<file path="src/rtl/mda_pkg.sv">
// Shared constants, control codes, FSM states and cell layout for the MDA text writer.
// Address arithmetic is fixed at 80x25 cells (11-bit addresses, max 1999).
package mda_pkg;

    localparam int COLS  = 80;
    localparam int ROWS  = 25;
    localparam int CELLS = COLS * ROWS;

    localparam logic [6:0]  LAST_COL   = 7'(COLS - 1);
    localparam logic [4:0]  LAST_ROW   = 5'(ROWS - 1);
    localparam logic [10:0] COLS_A     = 11'(COLS);
    localparam logic [10:0] SCROLL_LEN = 11'(CELLS - COLS);
    localparam logic [10:0] LAST_CELL  = 11'(CELLS - 1);

    localparam logic [7:0] CC_BS = 8'h08;
    localparam logic [7:0] CC_LF = 8'h0A;
    localparam logic [7:0] CC_FF = 8'h0C;
    localparam logic [7:0] CC_CR = 8'h0D;

    typedef enum logic [1:0] {
        ST_IDLE   = 2'd0,
        ST_PUT    = 2'd1,
        ST_SCROLL = 2'd2,
        ST_CLEAR  = 2'd3
    } state_t;

    typedef struct packed {
        logic [7:0] attr;
        logic [7:0] chr;
    } cell_t;

    function automatic logic is_printable(input logic [7:0] c);
        return !((c == CC_BS) || (c == CC_LF) || (c == CC_FF) || (c == CC_CR));
    endfunction

endpackage

</file>
<file path="src/rtl/mda_text_writer_if.sv">
// Character stream in, VRAM port and cursor/status out for the MDA text writer.
// master = stream source / VRAM owner side, slave = the writer itself.
interface mda_text_writer_if;

    logic        in_valid;
    logic        in_ready;
    logic [7:0]  in_char;
    logic [7:0]  in_attr;
    logic [6:0]  cursor_col;
    logic [4:0]  cursor_row;
    logic        busy;
    logic [10:0] ram_waddr;
    logic [15:0] ram_wdata;
    logic        ram_we;
    logic [10:0] ram_raddr;
    logic        ram_re;
    logic [15:0] ram_rdata;

    modport master (
        output in_valid, in_char, in_attr, ram_rdata,
        input  in_ready, cursor_col, cursor_row, busy,
        input  ram_waddr, ram_wdata, ram_we, ram_raddr, ram_re
    );

    modport slave (
        input  in_valid, in_char, in_attr, ram_rdata,
        output in_ready, cursor_col, cursor_row, busy,
        output ram_waddr, ram_wdata, ram_we, ram_raddr, ram_re
    );

endinterface

</file>
<file path="src/rtl/mda_cell_addr.sv">
// Cell address row*80+col as shift-and-add; combinational, no backpressure.
module mda_cell_addr (
    input  logic [4:0]  row,
    input  logic [6:0]  col,
    output logic [10:0] addr
);

    assign addr = {row, 6'b0} + {2'b0, row, 4'b0} + {4'b0, col};

endmodule

</file>
<file path="src/rtl/mda_text_writer.sv">
// Cursor-tracking writer into MDA VRAM: one char per accept, acted on the next cycle.
// in_ready only in IDLE, so the stream is held off through PUT, SCROLL and CLEAR.
module mda_text_writer
    import mda_pkg::*;
#(
    parameter logic [7:0] FILL_ATTR = 8'h07,
    parameter logic [7:0] FILL_CHAR = 8'h20
) (
    input  logic              clk,
    input  logic              rst_n,
    mda_text_writer_if.slave  bus
);

    localparam cell_t FILL_CELL = '{attr: FILL_ATTR, chr: FILL_CHAR};

    state_t      state;
    logic [6:0]  col;
    logic [4:0]  row;
    logic [7:0]  chr_q;
    cell_t       wdata_q;
    logic        we_q;
    logic        re_q;
    logic [10:0] waddr_q;
    logic [10:0] raddr_q;
    logic [10:0] cnt;
    logic        clear_home;
    logic [10:0] cur_addr;

    logic is_pr;
    logic wrap;
    logic do_lf;

    mda_cell_addr u_cell_addr (
        .row  (row),
        .col  (col),
        .addr (cur_addr)
    );

    assign is_pr = is_printable(chr_q);
    assign wrap  = is_pr && (col == LAST_COL);
    assign do_lf = (chr_q == CC_LF) || wrap;

    always_ff @(posedge clk or negedge rst_n) begin
        if (!rst_n) begin
            state      <= ST_IDLE;
            col        <= '0;
            row        <= '0;
            chr_q      <= '0;
            wdata_q    <= '0;
            we_q       <= 1'b0;
            re_q       <= 1'b0;
            waddr_q    <= '0;
            raddr_q    <= '0;
            cnt        <= '0;
            clear_home <= 1'b0;
        end else begin
            case (state)
                ST_IDLE: begin
                    if (bus.in_valid) begin
                        chr_q   <= bus.in_char;
                        wdata_q <= '{attr: bus.in_attr, chr: bus.in_char};
                        we_q    <= is_printable(bus.in_char);
                        waddr_q <= cur_addr;
                        state   <= ST_PUT;
                    end
                end

                ST_PUT: begin
                    we_q <= 1'b0;
                    if (chr_q == CC_FF) begin
                        we_q       <= 1'b1;
                        waddr_q    <= '0;
                        wdata_q    <= FILL_CELL;
                        cnt        <= '0;
                        clear_home <= 1'b1;
                        state      <= ST_CLEAR;
                    end else begin
                        if ((chr_q == CC_CR) || wrap) begin
                            col <= '0;
                        end else if ((chr_q == CC_BS) && (col != '0)) begin
                            col <= col - 7'd1;
                        end else if (is_pr) begin
                            col <= col + 7'd1;
                        end
                        // LF on the bottom row keeps the row and shifts the screen up instead.
                        if (do_lf && (row == LAST_ROW)) begin
                            re_q    <= 1'b1;
                            raddr_q <= COLS_A;
                            cnt     <= '0;
                            state   <= ST_SCROLL;
                        end else begin
                            if (do_lf) begin
                                row <= row + 5'd1;
                            end
                            state <= ST_IDLE;
                        end
                    end
                end

                ST_SCROLL: begin
                    if (cnt == SCROLL_LEN) begin
                        re_q       <= 1'b0;
                        raddr_q    <= '0;
                        we_q       <= 1'b1;
                        waddr_q    <= SCROLL_LEN;
                        wdata_q    <= FILL_CELL;
                        cnt        <= SCROLL_LEN;
                        clear_home <= 1'b0;
                        state      <= ST_CLEAR;
                    end else begin
                        // Write trails the read by one cell, matching the 1-cycle read latency.
                        we_q    <= 1'b1;
                        waddr_q <= cnt;
                        cnt     <= cnt + 11'd1;
                        if (cnt == SCROLL_LEN - 11'd1) begin
                            re_q    <= 1'b0;
                            raddr_q <= '0;
                        end else begin
                            raddr_q <= raddr_q + 11'd1;
                        end
                    end
                end

                ST_CLEAR: begin
                    if (cnt == LAST_CELL) begin
                        we_q    <= 1'b0;
                        waddr_q <= '0;
                        state   <= ST_IDLE;
                        if (clear_home) begin
                            col <= '0;
                            row <= '0;
                        end
                    end else begin
                        cnt     <= cnt + 11'd1;
                        waddr_q <= cnt + 11'd1;
                    end
                end

                default: state <= ST_IDLE;
            endcase
        end
    end

    assign bus.in_ready   = (state == ST_IDLE);
    assign bus.busy       = (state == ST_SCROLL) || (state == ST_CLEAR);
    assign bus.cursor_col = col;
    assign bus.cursor_row = row;
    assign bus.ram_we     = we_q;
    assign bus.ram_waddr  = waddr_q;
    assign bus.ram_re     = re_q;
    assign bus.ram_raddr  = raddr_q;
    // Scroll copies pass the read data straight through to the write port.
    assign bus.ram_wdata  = (state == ST_SCROLL) ? bus.ram_rdata : wdata_q;

endmodule

</file>
<file path="src/flat_wrapper.sv">
// flat-port wrapper written by rule: the top's interface ports become plain ports
module mda_text_writer_flat import mda_pkg::*;
#(
    parameter logic [7:0] FILL_ATTR = 8'h07,
    parameter logic [7:0] FILL_CHAR = 8'h20
)
  (clk, rst_n, bus_in_valid, bus_in_char, bus_in_attr, bus_ram_rdata, bus_in_ready, bus_cursor_col, bus_cursor_row, bus_busy, bus_ram_waddr, bus_ram_wdata, bus_ram_we, bus_ram_raddr, bus_ram_re);
  mda_text_writer_if bus_i ();
  input  logic clk;
  input  logic rst_n;
  input wire logic [$bits(bus_i.in_valid)-1:0] bus_in_valid;
  input wire logic [$bits(bus_i.in_char)-1:0] bus_in_char;
  input wire logic [$bits(bus_i.in_attr)-1:0] bus_in_attr;
  input wire logic [$bits(bus_i.ram_rdata)-1:0] bus_ram_rdata;
  output wire logic [$bits(bus_i.in_ready)-1:0] bus_in_ready;
  output wire logic [$bits(bus_i.cursor_col)-1:0] bus_cursor_col;
  output wire logic [$bits(bus_i.cursor_row)-1:0] bus_cursor_row;
  output wire logic [$bits(bus_i.busy)-1:0] bus_busy;
  output wire logic [$bits(bus_i.ram_waddr)-1:0] bus_ram_waddr;
  output wire logic [$bits(bus_i.ram_wdata)-1:0] bus_ram_wdata;
  output wire logic [$bits(bus_i.ram_we)-1:0] bus_ram_we;
  output wire logic [$bits(bus_i.ram_raddr)-1:0] bus_ram_raddr;
  output wire logic [$bits(bus_i.ram_re)-1:0] bus_ram_re;
  assign bus_i.in_valid = bus_in_valid;
  assign bus_i.in_char = bus_in_char;
  assign bus_i.in_attr = bus_in_attr;
  assign bus_i.ram_rdata = bus_ram_rdata;
  assign bus_in_ready = bus_i.in_ready;
  assign bus_cursor_col = bus_i.cursor_col;
  assign bus_cursor_row = bus_i.cursor_row;
  assign bus_busy = bus_i.busy;
  assign bus_ram_waddr = bus_i.ram_waddr;
  assign bus_ram_wdata = bus_i.ram_wdata;
  assign bus_ram_we = bus_i.ram_we;
  assign bus_ram_raddr = bus_i.ram_raddr;
  assign bus_ram_re = bus_i.ram_re;
  mda_text_writer #(.FILL_ATTR(FILL_ATTR), .FILL_CHAR(FILL_CHAR)) u_core (.clk(clk), .rst_n(rst_n), .bus(bus_i));
endmodule
</file>
<file path="config.mk">
export PLATFORM = asap7
export DESIGN_NAME = mda_text_writer_flat
export DESIGN_NICKNAME = d
export VERILOG_FILES = /design/src/rtl/mda_pkg.sv /design/src/rtl/mda_text_writer_if.sv /design/src/rtl/mda_cell_addr.sv /design/src/rtl/mda_text_writer.sv /design/src/flat_wrapper.sv
export SDC_FILE = /design/constraint.sdc
export NUM_CORES = 1
export LEC_CHECK = 0
export BUFFER_PORTS_ARGS = -buffer_cell BUFx2_ASAP7_75t_R
export CAP_MARGIN = 0
export CORE_UTILIZATION = 39
export CORNER = BC
export CTS_CLUSTER_DIAMETER = 50
export DETAILED_ROUTE_END_ITERATION = 10
export SLEW_MARGIN = 30
export SYNTH_ARGS = -nofsm -noshare
export SYNTH_HDL_FRONTEND = slang
export SYNTH_HIERARCHICAL = 1
export SYNTH_MINIMUM_KEEP_SIZE = 0
export SYNTH_SLANG_ARGS = --single-unit
</file>
<file path="constraint.sdc">
# times in ps, capacitances in fF
create_clock -name clk -period 302 [get_ports clk]
set_clock_uncertainty 20 [all_clocks]
set_input_delay 75.5 -clock clk [delete_from_list [all_inputs] [get_ports clk]]
set_output_delay 75.5 -clock clk [all_outputs]
set_load 2 [all_outputs]
</file>
Yosys cells after proc, flatten, opt, wreduce, memory -nomap -nowiden --
Index checks and enable logic that the tools add are counted.
Operators by class: add/sub/neg operators 7, eq/ne operators 29, mux-type cells 51, reduce and logical (&&, ||, !) cells 31
Operator list (count):
- two-way mux 11 bit | 12
- equality test 8 x 4 -> 1 bit, second input constant | 8
- two-way mux 16 bit | 4
- case mux 16 bit (3 select lines) | 1
- case mux 11 bit (4 select lines) | 1
- two-way mux 7 bit | 6
- equality test 11 bit, second input constant | 3
- case mux 11 bit (3 select lines) | 1
- two-way mux 5 bit | 5
- adder 11 x 1 -> 11 bit, second input constant | 2
- case mux 11 bit (2 select lines) | 1
- case mux 7 bit (2 select lines) | 1
- inequality test 2 x 1 -> 1 bit, second input constant | 6
- AND reduction 3 bit | 4
- adder 11 x 7 -> 11 bit | 1
- adder 11 x 9 -> 11 bit | 1
- two-way mux 2 bit | 5
- case mux 5 bit (2 select lines) | 1
- logical OR 1 bit | 9
- two-way mux 1 bit | 9
- inequality test 2 bit, second input constant | 4
- case mux 2 bit (4 select lines) | 1
- AND reduction 4 bit | 2
- adder 7 x 1 -> 7 bit, second input constant | 1
- 19 further kinds | 29
Word-level totals: register bits 74, bits of input ports 35, output and inout bits 54, word-level logic and storage cells 130

Depth between registers and ports, before layout --
Gate-level depths: netlist of run 1.
word-level depth 11, gate-level depth with buffers 11, depth with buffers taken out 10

Hierarchy --
The synthesis of run 1 kept the hierarchy.
Modules (own cells, without submodules):
- mda_text_writer | instances 1, cells each 554, area each 71.048 um^2, seq. area each 28.052 um^2
- mda_cell_addr | instances 1, cells each 42, area each 4.432 um^2, seq. area each 0.000 um^2

Worst setup path after synthesis of run 1 --
OpenSTA, ideal clock, no wires.
path type register to register, from register u_core.row[0], in the netlist u_core/bus.cursor_row[0], to register u_core.waddr_q[8], in the netlist u_core/bus.ram_waddr[8], setup time 14.7 ps, arrival time 301.3 ps, data required time 267.3 ps, path slack -34.0 ps, cell stages (with the launch flop) 11, path buffers 0, clock period less this slack 336.0 ps, cell sequence DFFASRHQNx1 > INVx1 > INVx1 > FAx1 > NAND2x1 > FAx1 > XNOR2x2 > XNOR2x2 > AO221x1 > AO21x1 > OA21x2
On the way: word-level cells in the longest chain between the ends 4
Ends and longest elaborated chain:
- start, declared | line mda_text_writer.sv:18 | logic [4:0] row;
- start signal, assigned | line mda_text_writer.sv:93 | row <= row + 5'd1;
- adder 11 x 9 -> 11 bit | line mda_cell_addr.sv:8 | assign addr = {row, 6'b0} + {2'b0, row, 4'b0} + {4'b0, col};
- adder 11 x 7 -> 11 bit | line mda_cell_addr.sv:8
- named net u_core.cur_addr[8] | line mda_text_writer.sv:27 | logic [10:0] cur_addr;
- two-way mux 11 bit | line mda_text_writer.sv:59 | if (bus.in_valid) begin
- case mux 11 bit (4 select lines) | line mda_text_writer.sv:57 | case (state)
- end signal, assigned | line mda_text_writer.sv:63 | waddr_q <= cur_addr;
- end signal, assigned | line mda_text_writer.sv:113 | waddr_q <= cnt;
- end signal, assigned | line mda_text_writer.sv:135 | waddr_q <= cnt + 11'd1;
- end, declared | line mda_text_writer.sv:23 | logic [10:0] waddr_q;
The timed path passes the listed nets, and every way through them passes these cells. The select of a mux whose other input is x is not followed. A chain may end at the register's enable or synchronous reset.

Final worst setup path of run 1 --
from register u_core.cnt[2], to register u_core.col[2], in the netlist u_core/bus.cursor_col[2]
On the way: word-level cells in the longest chain between the ends 3
Ends and longest elaborated chain:
- start, declared | line mda_text_writer.sv:25 | logic [10:0] cnt;
- start signal, assigned | line mda_text_writer.sv:114 | cnt <= cnt + 11'd1;
- start signal, assigned | line mda_text_writer.sv:134 | cnt <= cnt + 11'd1;
- equality test 11 bit | line mda_text_writer.sv:125 | if (cnt == LAST_CELL) begin
- inequality test 2 x 1 -> 1 bit (no line)
- AND reduction 5 bit (no line)
- end signal, assigned | line mda_text_writer.sv:81 | col <= col - 7'd1;
- end signal, assigned | line mda_text_writer.sv:83 | col <= col + 7'd1;
- end, declared | line mda_text_writer.sv:17 | logic [6:0] col;
No other way between the ends.

==> results of run 1 <==
timing repair:
item                       in CTS  in global routing
resized for setup               2                  2
pin swaps                       1                  0
setup buffers                   3                  0
setup endpoints to repair      19                  1
worst reg2reg max path, stage by stage, from the launching register on:
cell	delay, ps
DFFASRHQNx1	45
OR4x1	39
OR5x1	39
OR3x1	24
NAND2x1	14
AND4x1	44
BUFx3	25
AO21x1	15
AO21x1	14
cell usage after synthesis, types with 2 or more instances:
master / count
AND2x2: 18
AND3x1: 39
AND4x1: 10
AND5x1: 2
AO21x1: 75
AO221x1: 9
AO221x2: 2
AO22x1: 2
AO32x1: 10
AOI21x1: 14
AOI22x1: 2
BUFx2: 36
BUFx6f: 3
DFFASRHQNx1: 74
FAx1: 3
INVx1: 86
NAND2x1: 31
NAND3x1: 2
NOR2x1: 23
NOR3x1: 2
OA211x2: 8
OA21x2: 28
OA22x2: 6
OAI21x1: 18
OAI22x1: 6
OR2x2: 18
OR3x1: 32
OR4x1: 10
OR5x1: 5
XNOR2x2: 9
XOR2x2: 4
state kept, by name, indices dropped and copies added, names as in the netlist:
name / flops
u_core/bus.ram_waddr: 11
u_core/bus.cursor_row: 5
u_core/wdata_q: 16
u_core/chr_q: 8
u_core/bus.cursor_col: 7
u_core/bus.ram_we: 1
u_core/clear_home: 1
u_core/bus.ram_raddr: 11
u_core/bus.ram_re: 1
u_core/state: 2
u_core/cnt: 11
kinds of logic (layout without fill, tap and decap cells):
family,after synthesis,count (layout),synth area share
simple gates,194,194,0.236
other cells,1,74,0.000579
compound gates,183,183,0.261
xor+xnor,13,13,0.0276
fa+ha+maj,4,4,0.00985
flops,74,74,0.372
buf+inv,127,232,0.0931
path summary, 6_finish.rpt:
check	endpoint	slack [ps]	cells after the start
max in group asynchronous	u_core/chr_q[0]$_DFFE_PN0P_	163	2
max reg2reg	u_core/bus.cursor_col[2]$_DFFE_PN0P_	9	8
max	u_core/bus.cursor_col[2]$_DFFE_PN0P_	9	8
min in group clk	u_core/bus.cursor_row[4]$_DFFE_PN0P_	20	1
min	u_core/bus.cursor_col[3]$_DFFE_PN0P_	18	1
min reg2reg	u_core/bus.cursor_row[4]$_DFFE_PN0P_	20	1
power by group:
part	switching (mW)	leakage, nW	internal [mW]	total (mW)
combinational	0.669	39.6	0.615	1.28
clock	0.145	1.45	0.126	0.271
sequential	0.110	8.10	0.502	0.612
total	0.924	49.1	1.24	2.17
final cells by class:
class,count,area (µm²),area share
Multi-Input combinational cell,394,40.4,0.446
Sequential cell,74,28.1,0.310
Timing Repair Buffer,131,10.3,0.113
Inverter,86,3.82,0.0422
Tie cell,74,3.24,0.0358
Tap cell,102,2.97,0.0329
Clock buffer,11,1.39,0.0153
Clock inverter,4,0.394,0.00435
per-layer routing:
layer | vias up | global-route usage | wire (µm)
M1 | 2321 | - | -
M2 | 3468 | 0.207 | 715
M3 | 347 | 0.188 | 942
M4 | 75 | 0.0177 | 142
M5 | 0 | 0.0244 | 67
M6 | 0 | 0 | 0
M7 | - | 0 | 0
==> impl_metrics.toml, run 1 <==
[cts]
cts_made_buffers = 9
clock-sinks = 74
clk_pin_slew_ps = 20
clockBufferDepth = 2
cts_max_level = 3
ctsHoldBuffers = 0
clk_latency_ps = 48
cts_tree = "done"
cts-root-buf = "BUFx4"

[timing]
rsz0062_at_grt = "false"
fin_ws_ps = 8.71
final.setup.tns_ps = 0
tightest_slew_ps = 116
hold_violations = 0
period_minus_slack_ps = 293
slew_viol_final = 0
setup_viol = 0
period_share = 0.971
max_slew_margin = 0.637
max_clock_freq_mhz = 3410
hold_ws_ps = 18.4

[logic_synthesis]
seq_area_frac_synth = 0.372
synth_area_um2 = 75.5
postSynthCellCount = 596
syn_area_per_cell_um2 = 0.127
synth.area.top_cells = "DFFASRHQNx1 (37%), AO21x1 (8.7%), INVx1 (5.0%)"
yosysUniqueCellTypes = 40
synth_ff_type = "DFFASRHQNx1"
yosys_warnings = 34
synth-seq-cells = 74
yosysTopAreaCellShare = 0.372
async_flop_share = 1.00
synth_top_area_cell = "DFFASRHQNx1"

[layout]
layout_common_cells = "BUFx2 (88), INVx1 (82), AO21x1 (75), DFFASRHQNx1 (74), TIEHIx1 (74)"
n_antenna_cell = 0
final_cells = 876
fin_nets = 808
area_growth_pct = 19.9
utilization = 0.473
num-fill-cells = 1038
final_common_cell = "BUFx2"
drive_above_1_share = 0.322
final_cell_area_um2 = 90.5

[place]
place_area_um2 = 88.3
port_buffers = 88
dp_hpwl_um = 1420
place_congestion = 0.566
dp.cells = 858
dpl_worst_slack_ps = -8.11

[status]
outcome = "finished, final reports clean"

[worst_setup_path]
crit_type = "reg -> reg"
crit_family = "simple AND/OR/NAND/NOR gates"
cp.required_ps = 317
crit_buf_inv = 1
critPathMostFrequentCell = "AO21x1"
slowest_delay_ps = 45
cp-end-kind = "flip-flop"
crit_slowest_cell = "DFFASRHQNx1"
startpoint = "u_core/cnt[2]$_DFFE_PN0P_"
critical_path.startpoint_type = "flip-flop"
r2r-start = "u_core/cnt[2]$_DFFE_PN0P_"
cp.arrival_ps = 308
crit_chain = "OR4x1 > OR5x1 > OR3x1 > NAND2x1 > AND4x1 > BUFx3 > AO21x1 > AO21x1"
path_max_fanout = 7

[power]
power_leakage_nw = 49.1
vdd_ir_drop_max_mv = 5.21
power.density_nw_per_um2 = 23900
p_total_mw = 2.17

[floorplanning]
die_w_um = 15.9
initial_core_util = 0.395
dieArea_um2 = 253
dieHeight_um = 15.9
rows = 51
io_pins = 89
coreArea_um2 = 191

[route]
drc_errors = 0
drtIter0Drc = 150
avgViaCountPerCell = 7.09
vias = 6211
post_drt_wl_per_cell_um = 2.13
drt.antenna.violating_nets = 0
dr.pass1.iters = 4
drt_wl_total_um = 1870

[min_path]
min_path_type = "in -> async"

[global_routing]
grt_usage = 0.0900
first_global_vias = 5683
gr-total-overflow = 0
grt_pass1_wl_um = 2880
grt_max_degree = 33

[job]
drv_cap = 0
Note: power is estimated with default switching activity, not from simulation.
==> run 2, diff against run 1 <==
REMOVE_ABC_BUFFERS = 1   (was not set)
==> run 2 against run 1 <==
  * Sequential share of layout area decreased by 0.12 points
  * Register-to-register slack got worse by 4 ps
  * Final cell count increased by 0.46%
  * Total power decreased by 0.85%
  * Core utilization increased by 0.18 points
  * Die area unchanged
  * Largest cell class unchanged
==> impl_metrics.toml, run 2 (synthesized netlist as in run 1, its figures left out) <==
[timing]
setup_viol = 0
max_clock_freq_mhz = 3370
slew_viol_final = 0
tightest_slew_ps = 110
hold_violations = 0
fin_ws_ps = 4.89
period_share = 0.984
max_slew_margin = 0.655
period_minus_slack_ps = 297

[layout]
final_cell_area_um2 = 90.8
largest_reg_flops = 16
n_antenna_cell = 0
drive_above_1_share = 0.321
multi_input_area_um2 = 40.4
final_common_cell = "BUFx2"
layout_common_cells = "BUFx2 (88), INVx1 (85), AO21x1 (75), DFFASRHQNx1 (74), TIEHIx1 (74)"
regMostFlops = "u_core/wdata_q"
fin_nets = 811
num-fill-cells = 1073
final-seq-area_um2 = 28.1
area_growth_pct = 20.3
utilization = 0.475

[floorplanning]
io_pins = 89
coreArea_um2 = 191
dieArea_um2 = 253
die_w_um = 15.9
initial_core_util = 0.395
rows = 51
dieHeight_um = 15.9

[place]
place_area_um2 = 88.7
port_buffers = 88
place_congestion = 0.550
dpl_worst_slack_ps = -17.4
dp_hpwl_um = 1380

[cts]
cts_max_level = 3
clock-sinks = 74
ctsHoldBuffers = 0
cts-root-buf = "BUFx4"
clockBufferDepth = 2
cts_made_buffers = 9
cts_tree = "done"
clk_latency_ps = 49
clk_pin_slew_ps = 21

[worst_setup_path]
crit_buf_inv = 3
reg2regPathDepth = 11
cp.arrival_ps = 312
cp_num_cells = 11
crit_family = "adder cells"
crit_type = "reg -> reg"
crit_slowest_cell = "DFFASRHQNx1"
critical_path.startpoint_type = "flip-flop"
path_max_fanout = 4
crit_chain = "INVx1 > INVx1 > FAx1 > BUFx3 > NAND2x1 > FAx1 > XNOR2x2 > XNOR2x2 > AO221x1 > AO21x1 > OA21x2"
slowest_delay_ps = 51
cp.required_ps = 317
cp-end-kind = "flip-flop"

[route]
drc_errors = 0
post_drt_wl_per_cell_um = 2.08
avgViaCountPerCell = 7.15
vias = 6290
dr.pass1.iters = 4
drtIter0Drc = 221
drt_wl_total_um = 1830
drt.antenna.violating_nets = 0

[global_routing]
first_global_vias = 5629
grt_usage = 0.0878
grt_pass1_wl_um = 2830
grt_max_degree = 37
gr-total-overflow = 0

[status]
outcome = "finished, final reports clean"

[power]
power_leakage_nw = 49.3
p_total_mw = 2.15
power.density_nw_per_um2 = 23600
vdd_ir_drop_max_mv = 6.13

[job]
drv_cap = 0

[min_path]
min_path_type = "in -> async"
==> run 2: power by group <==
part,internal (mW),switching (mW)
logic,0.615,0.663
clock network,0.101,0.156
registers,0.501,0.111
==> run 2: area by class of cell <==
type,instances,share of cell area
flip-flops and latches,74,0.309
multi-input cells,394,0.444
inverters,86,0.0416
clock inverters,6,0.00867
clock buffers,10,0.0120
repair buffers,134,0.116
well taps,102,0.0327
tie cells,74,0.0356
==> run 2: repair_timing <==
action / CTS / global route
resized for setup: 1 / 0
gates cloned: 0 / 0
pin swaps: 1 / 3
setup buffers: 2 / 1
setup endpoints to repair: 20 / 1
hold endpoints to repair: 0 / 0
==> run 2: path summary, 6_finish.rpt <==
kind                                                           start                             endpoint  slack (ps)
worst max-delay path            u_core/bus.cursor_row[2]$_DFFE_PN0P_  u_core/bus.ram_waddr[8]$_DFFE_PN0P_           5
worst min-delay path                                           rst_n        u_core/wdata_q[5]$_DFFE_PN0P_          12
worst max register to register  u_core/bus.cursor_row[2]$_DFFE_PN0P_  u_core/bus.ram_waddr[8]$_DFFE_PN0P_           5
worst min register to register   u_core/bus.ram_waddr[2]$_DFFE_PN0P_  u_core/bus.ram_waddr[2]$_DFFE_PN0P_          20
max in group asynchronous                                      rst_n        u_core/wdata_q[9]$_DFFE_PN0P_         196
min in group clk                 u_core/bus.ram_waddr[2]$_DFFE_PN0P_  u_core/bus.ram_waddr[2]$_DFFE_PN0P_          20
==> run 2: worst reg2reg max path: stages (launching register included) <==
cell         delay [ps]
DFFASRHQNx1          51
INVx1                12
INVx1                11
FAx1                 35
BUFx3                19
NAND2x1               9
FAx1                 28
XNOR2x2              30
XNOR2x2              20
AO221x1              21
AO21x1               12
OA21x2               16
==> run 2: per-layer routing <==
| metal | global-route usage | vias to the layer above | routed length, µm |
|---|---|---|---|
| M2 | 0.207 | 3534 | 713 |
| M1 | - | 2328 | - |
| M7 | 0 | - | 0 |
| M5 | 0.0219 | 0 | 55 |
| M4 | 0.0200 | 65 | 151 |
| M3 | 0.178 | 363 | 906 |
| M6 | 0 | 0 | 0 |
==> run 2: metrics by stage <==
| step | cells | hold slack, ps | TNS, ps |
|---|---|---|---|
| 2_1_floorplan | 628 | 17.2 | -5335 |
| 3_3_place_gp | 861 | 19.0 | -20.2 |
| 3_5_place_dp | 861 | 19.5 | -30.5 |
| 4_1_cts | 879 | 10.7 | 0 |
| 5_1_grt | 880 | 9.58 | -2.43 |
| 6_report | 880 | 12.0 | 0 |
==> run 3, diff against run 2 <==
REMOVE_ABC_BUFFERS = not set   (was 1)
SYNTH_HIERARCHICAL = not set   (was 1)
SYNTH_MINIMUM_KEEP_SIZE = not set   (was 0)
==> run 3 against run 2 <==
  * Routed wire length is 5.4% lower
  * Largest power group unchanged
  * Flip-flop and latch count stayed put
  * Non-clock buffer count is 10 lower
  * Worst setup slack better by 2.5 ps
  * Fmax is 0.83% higher
  * Clock-buffer cell count is 1 higher
  * Clock power hardly changed
  * Via count is 6.1% lower
  * Sequential power is 7.7% lower
  * Sequential share of layout area is 0.80 points higher
  * Largest cell class unchanged
==> impl_metrics.toml, run 3 <==
[status]
outcome = "finished, final reports clean"

[min_path]
min_path_type = "in -> async"

[layout]
final_common_cell = "BUFx2"
regMostFlops = "u_core.wdata_q"
fin_nets = 772
layout_common_cells = "BUFx2 (88), INVx1 (77), DFFASRHQNx1 (74), TIEHIx1 (74), AO21x1 (61)"
drive_above_1_share = 0.341
final_cell_area_um2 = 88.5
final_cells = 839
area_growth_pct = 19.4
largest_reg_flops = 16
n_antenna_cell = 0

[worst_setup_path]
path_max_fanout = 19
slowest_delay_ps = 56
cp-end-kind = "primary output"
critical_path.startpoint_type = "flip-flop"
crit_slowest_cell = "DFFASRHQNx1"
crit_buf_inv = 2
crit_family = "flip-flops"
crit_type = "reg -> out"
cp.arrival_ps = 199
cp.required_ps = 207
crit_chain = "BUFx4f > AND2x4 > NOR2x1 > AO21x1 > BUFx2"

[place]
place_area_um2 = 86.6
place_congestion = 0.585
dp.cells = 823
port_buffers = 88
dp_hpwl_um = 1340

[timing]
hold_violations = 0
rsz0062_at_grt = "true"
tightest_slew_ps = 83.2
period_share = 0.976
period_minus_slack_ps = 295
max_slew_margin = 0.740
slew_viol_final = 0
max_clock_freq_mhz = 3390
setup_viol = 0

[route]
dr.pass1.iters = 4
drtIter0Drc = 208
avgViaCountPerCell = 7.04
drc_errors = 0
drt.antenna.violating_nets = 0
wl_m3_um = 816
drt-m2-wl_um = 679
highest_layer = "M5"
vias = 5909
wl_m4_um = 187
drt_wl_total_um = 1730
post_drt_wl_per_cell_um = 2.06

[global_routing]
grt_max_degree = 32
first_global_vias = 5409
grt_pass1_wl_um = 2730
grt_usage = 0.0858
gr-total-overflow = 0

[cts]
cts_tree = "done"
clock-sinks = 74
ctsHoldBuffers = 0
clk_latency_ps = 49
cts_max_level = 3
clk_pin_slew_ps = 20
cts_made_buffers = 9
cts-root-buf = "BUFx4"
clockBufferDepth = 2

[logic_synthesis]
synth_ff_type = "DFFASRHQNx1"
synth.area.top_cells = "DFFASRHQNx1 (38%), AO21x1 (7.2%), INVx1 (4.6%)"
postSynthCellCount = 566
yosys_warnings = 1
synth_area_um2 = 74.2
syn_area_per_cell_um2 = 0.131
seq_area_frac_synth = 0.378
yosysUniqueCellTypes = 45
yosysTopAreaCellShare = 0.378
async_flop_share = 1.00
synth-seq-cells = 74
synth_common_cells = "INVx1 (78), DFFASRHQNx1 (74), AO21x1 (61)"
synth_top_area_cell = "DFFASRHQNx1"
synth.most_common_cell = "INVx1"

[floorplanning]
dieArea_um2 = 249
coreArea_um2 = 185
initial_core_util = 0.400
dieHeight_um = 15.8
die_w_um = 15.8
io_pins = 89
rows = 50

[job]
drv_cap = 0

[power]
power.density_nw_per_um2 = 24300
power_leakage_nw = 47.9
vdd_ir_drop_max_mv = 5.86
[run 3: path summary, 6_finish.rpt]
kind,slack (ps),start,cells past startpoint,end
worst min-delay path,17,rst_n,1,u_core.bus.ram_raddr[5]$_DFFE_PN0P_
worst max register to register,25,u_core.cnt[3]$_DFFE_PN0P_,7,u_core.bus.cursor_row[4]$_DFFE_PN0P_
max in group asynchronous,179,rst_n,2,u_core.chr_q[7]$_DFFE_PN0P_
worst min register to register,19,u_core.bus.ram_waddr[7]$_DFFE_PN0P_,1,u_core.bus.ram_waddr[7]$_DFFE_PN0P_
min in group clk,19,u_core.bus.ram_waddr[7]$_DFFE_PN0P_,1,u_core.bus.ram_waddr[7]$_DFFE_PN0P_
worst max-delay path,7,u_core.state[0]$_DFFE_PN0P_,5,bus_ram_wdata[5]
[run 3: cells by family (layout without fill, tap and decap cells)]
logic type | after synthesis | in the layout | synth area share
other cells | 1 | 74 | 0.000590
compound gates | 168 | 168 | 0.249
flops | 74 | 74 | 0.378
xor+xnor | 22 | 22 | 0.0478
simple gates | 180 | 180 | 0.226
buf+inv | 117 | 217 | 0.0897
fa+ha+maj | 4 | 4 | 0.00904
[run 3: timing repair]
| action | CTS | global route |
|---|---|---|
| setup buffers | 0 | 1 |
| resized for setup | 2 | 2 |
| endpoints found under the setup margin | 1 | 17 |
[run 3: power breakdown]
group | switching [mW] | total, mW | internal, mW | leakage [nW]
Sequential | 0.0921 | 0.566 | 0.474 | 8.02
Clock | 0.136 | 0.258 | 0.122 | 1.34
Combinational | 0.704 | 1.33 | 0.628 | 38.6
[run 3: worst register-to-register path: cells and delay by family (launching register included)]
family           cells  stage delay, ps
AO/OA/AOI/OAI        1              24
flip-flops           1              45
AND/OR/NAND/NOR      5             164
XOR/XNOR             1              11
[run 3: area by class of cell]
class / instances / area [µm²]
tie: 74 / 3.24
sequential: 74 / 28.1
fill: 1011 / 96.6
timing repair buffer: 124 / 9.71
inverter: 78 / 3.43
tap: 100 / 2.92
clock buffer: 11 / 1.39
multi-input combinational: 374 / 39.5
clock inverter: 4 / 0.292
[run 3: per-layer routing]
layer,vias up,GRT usage
M5,0,0.0246
M1,2219,-
M7,-,0
M3,322,0.164
M2,3321,0.197
M6,0,0
M4,47,0.0355
[run 3: metrics by stage]
| stage | utilization | hold slack [ps] | setup WS [ps] | power (mW) | setup TNS, ps |
|---|---|---|---|---|---|
| 2_1_floorplan | - | 17.2 | -4.94 | 1.63 | -4.94 |
| 3_5_place_dp | 0.468 | 18.7 | 27.9 | 1.89 | 0 |
| 4_1_cts | 0.477 | 16.1 | 0.0514 | 2.16 | 0 |
| 6_report | 0.478 | 16.5 | 7.34 | 2.16 | 0 |
| 3_3_place_gp | 0.468 | 18.4 | 32.8 | 1.88 | 0 |
| 5_1_grt | 0.478 | 15.2 | -2.55 | 2.23 | -2.55 |
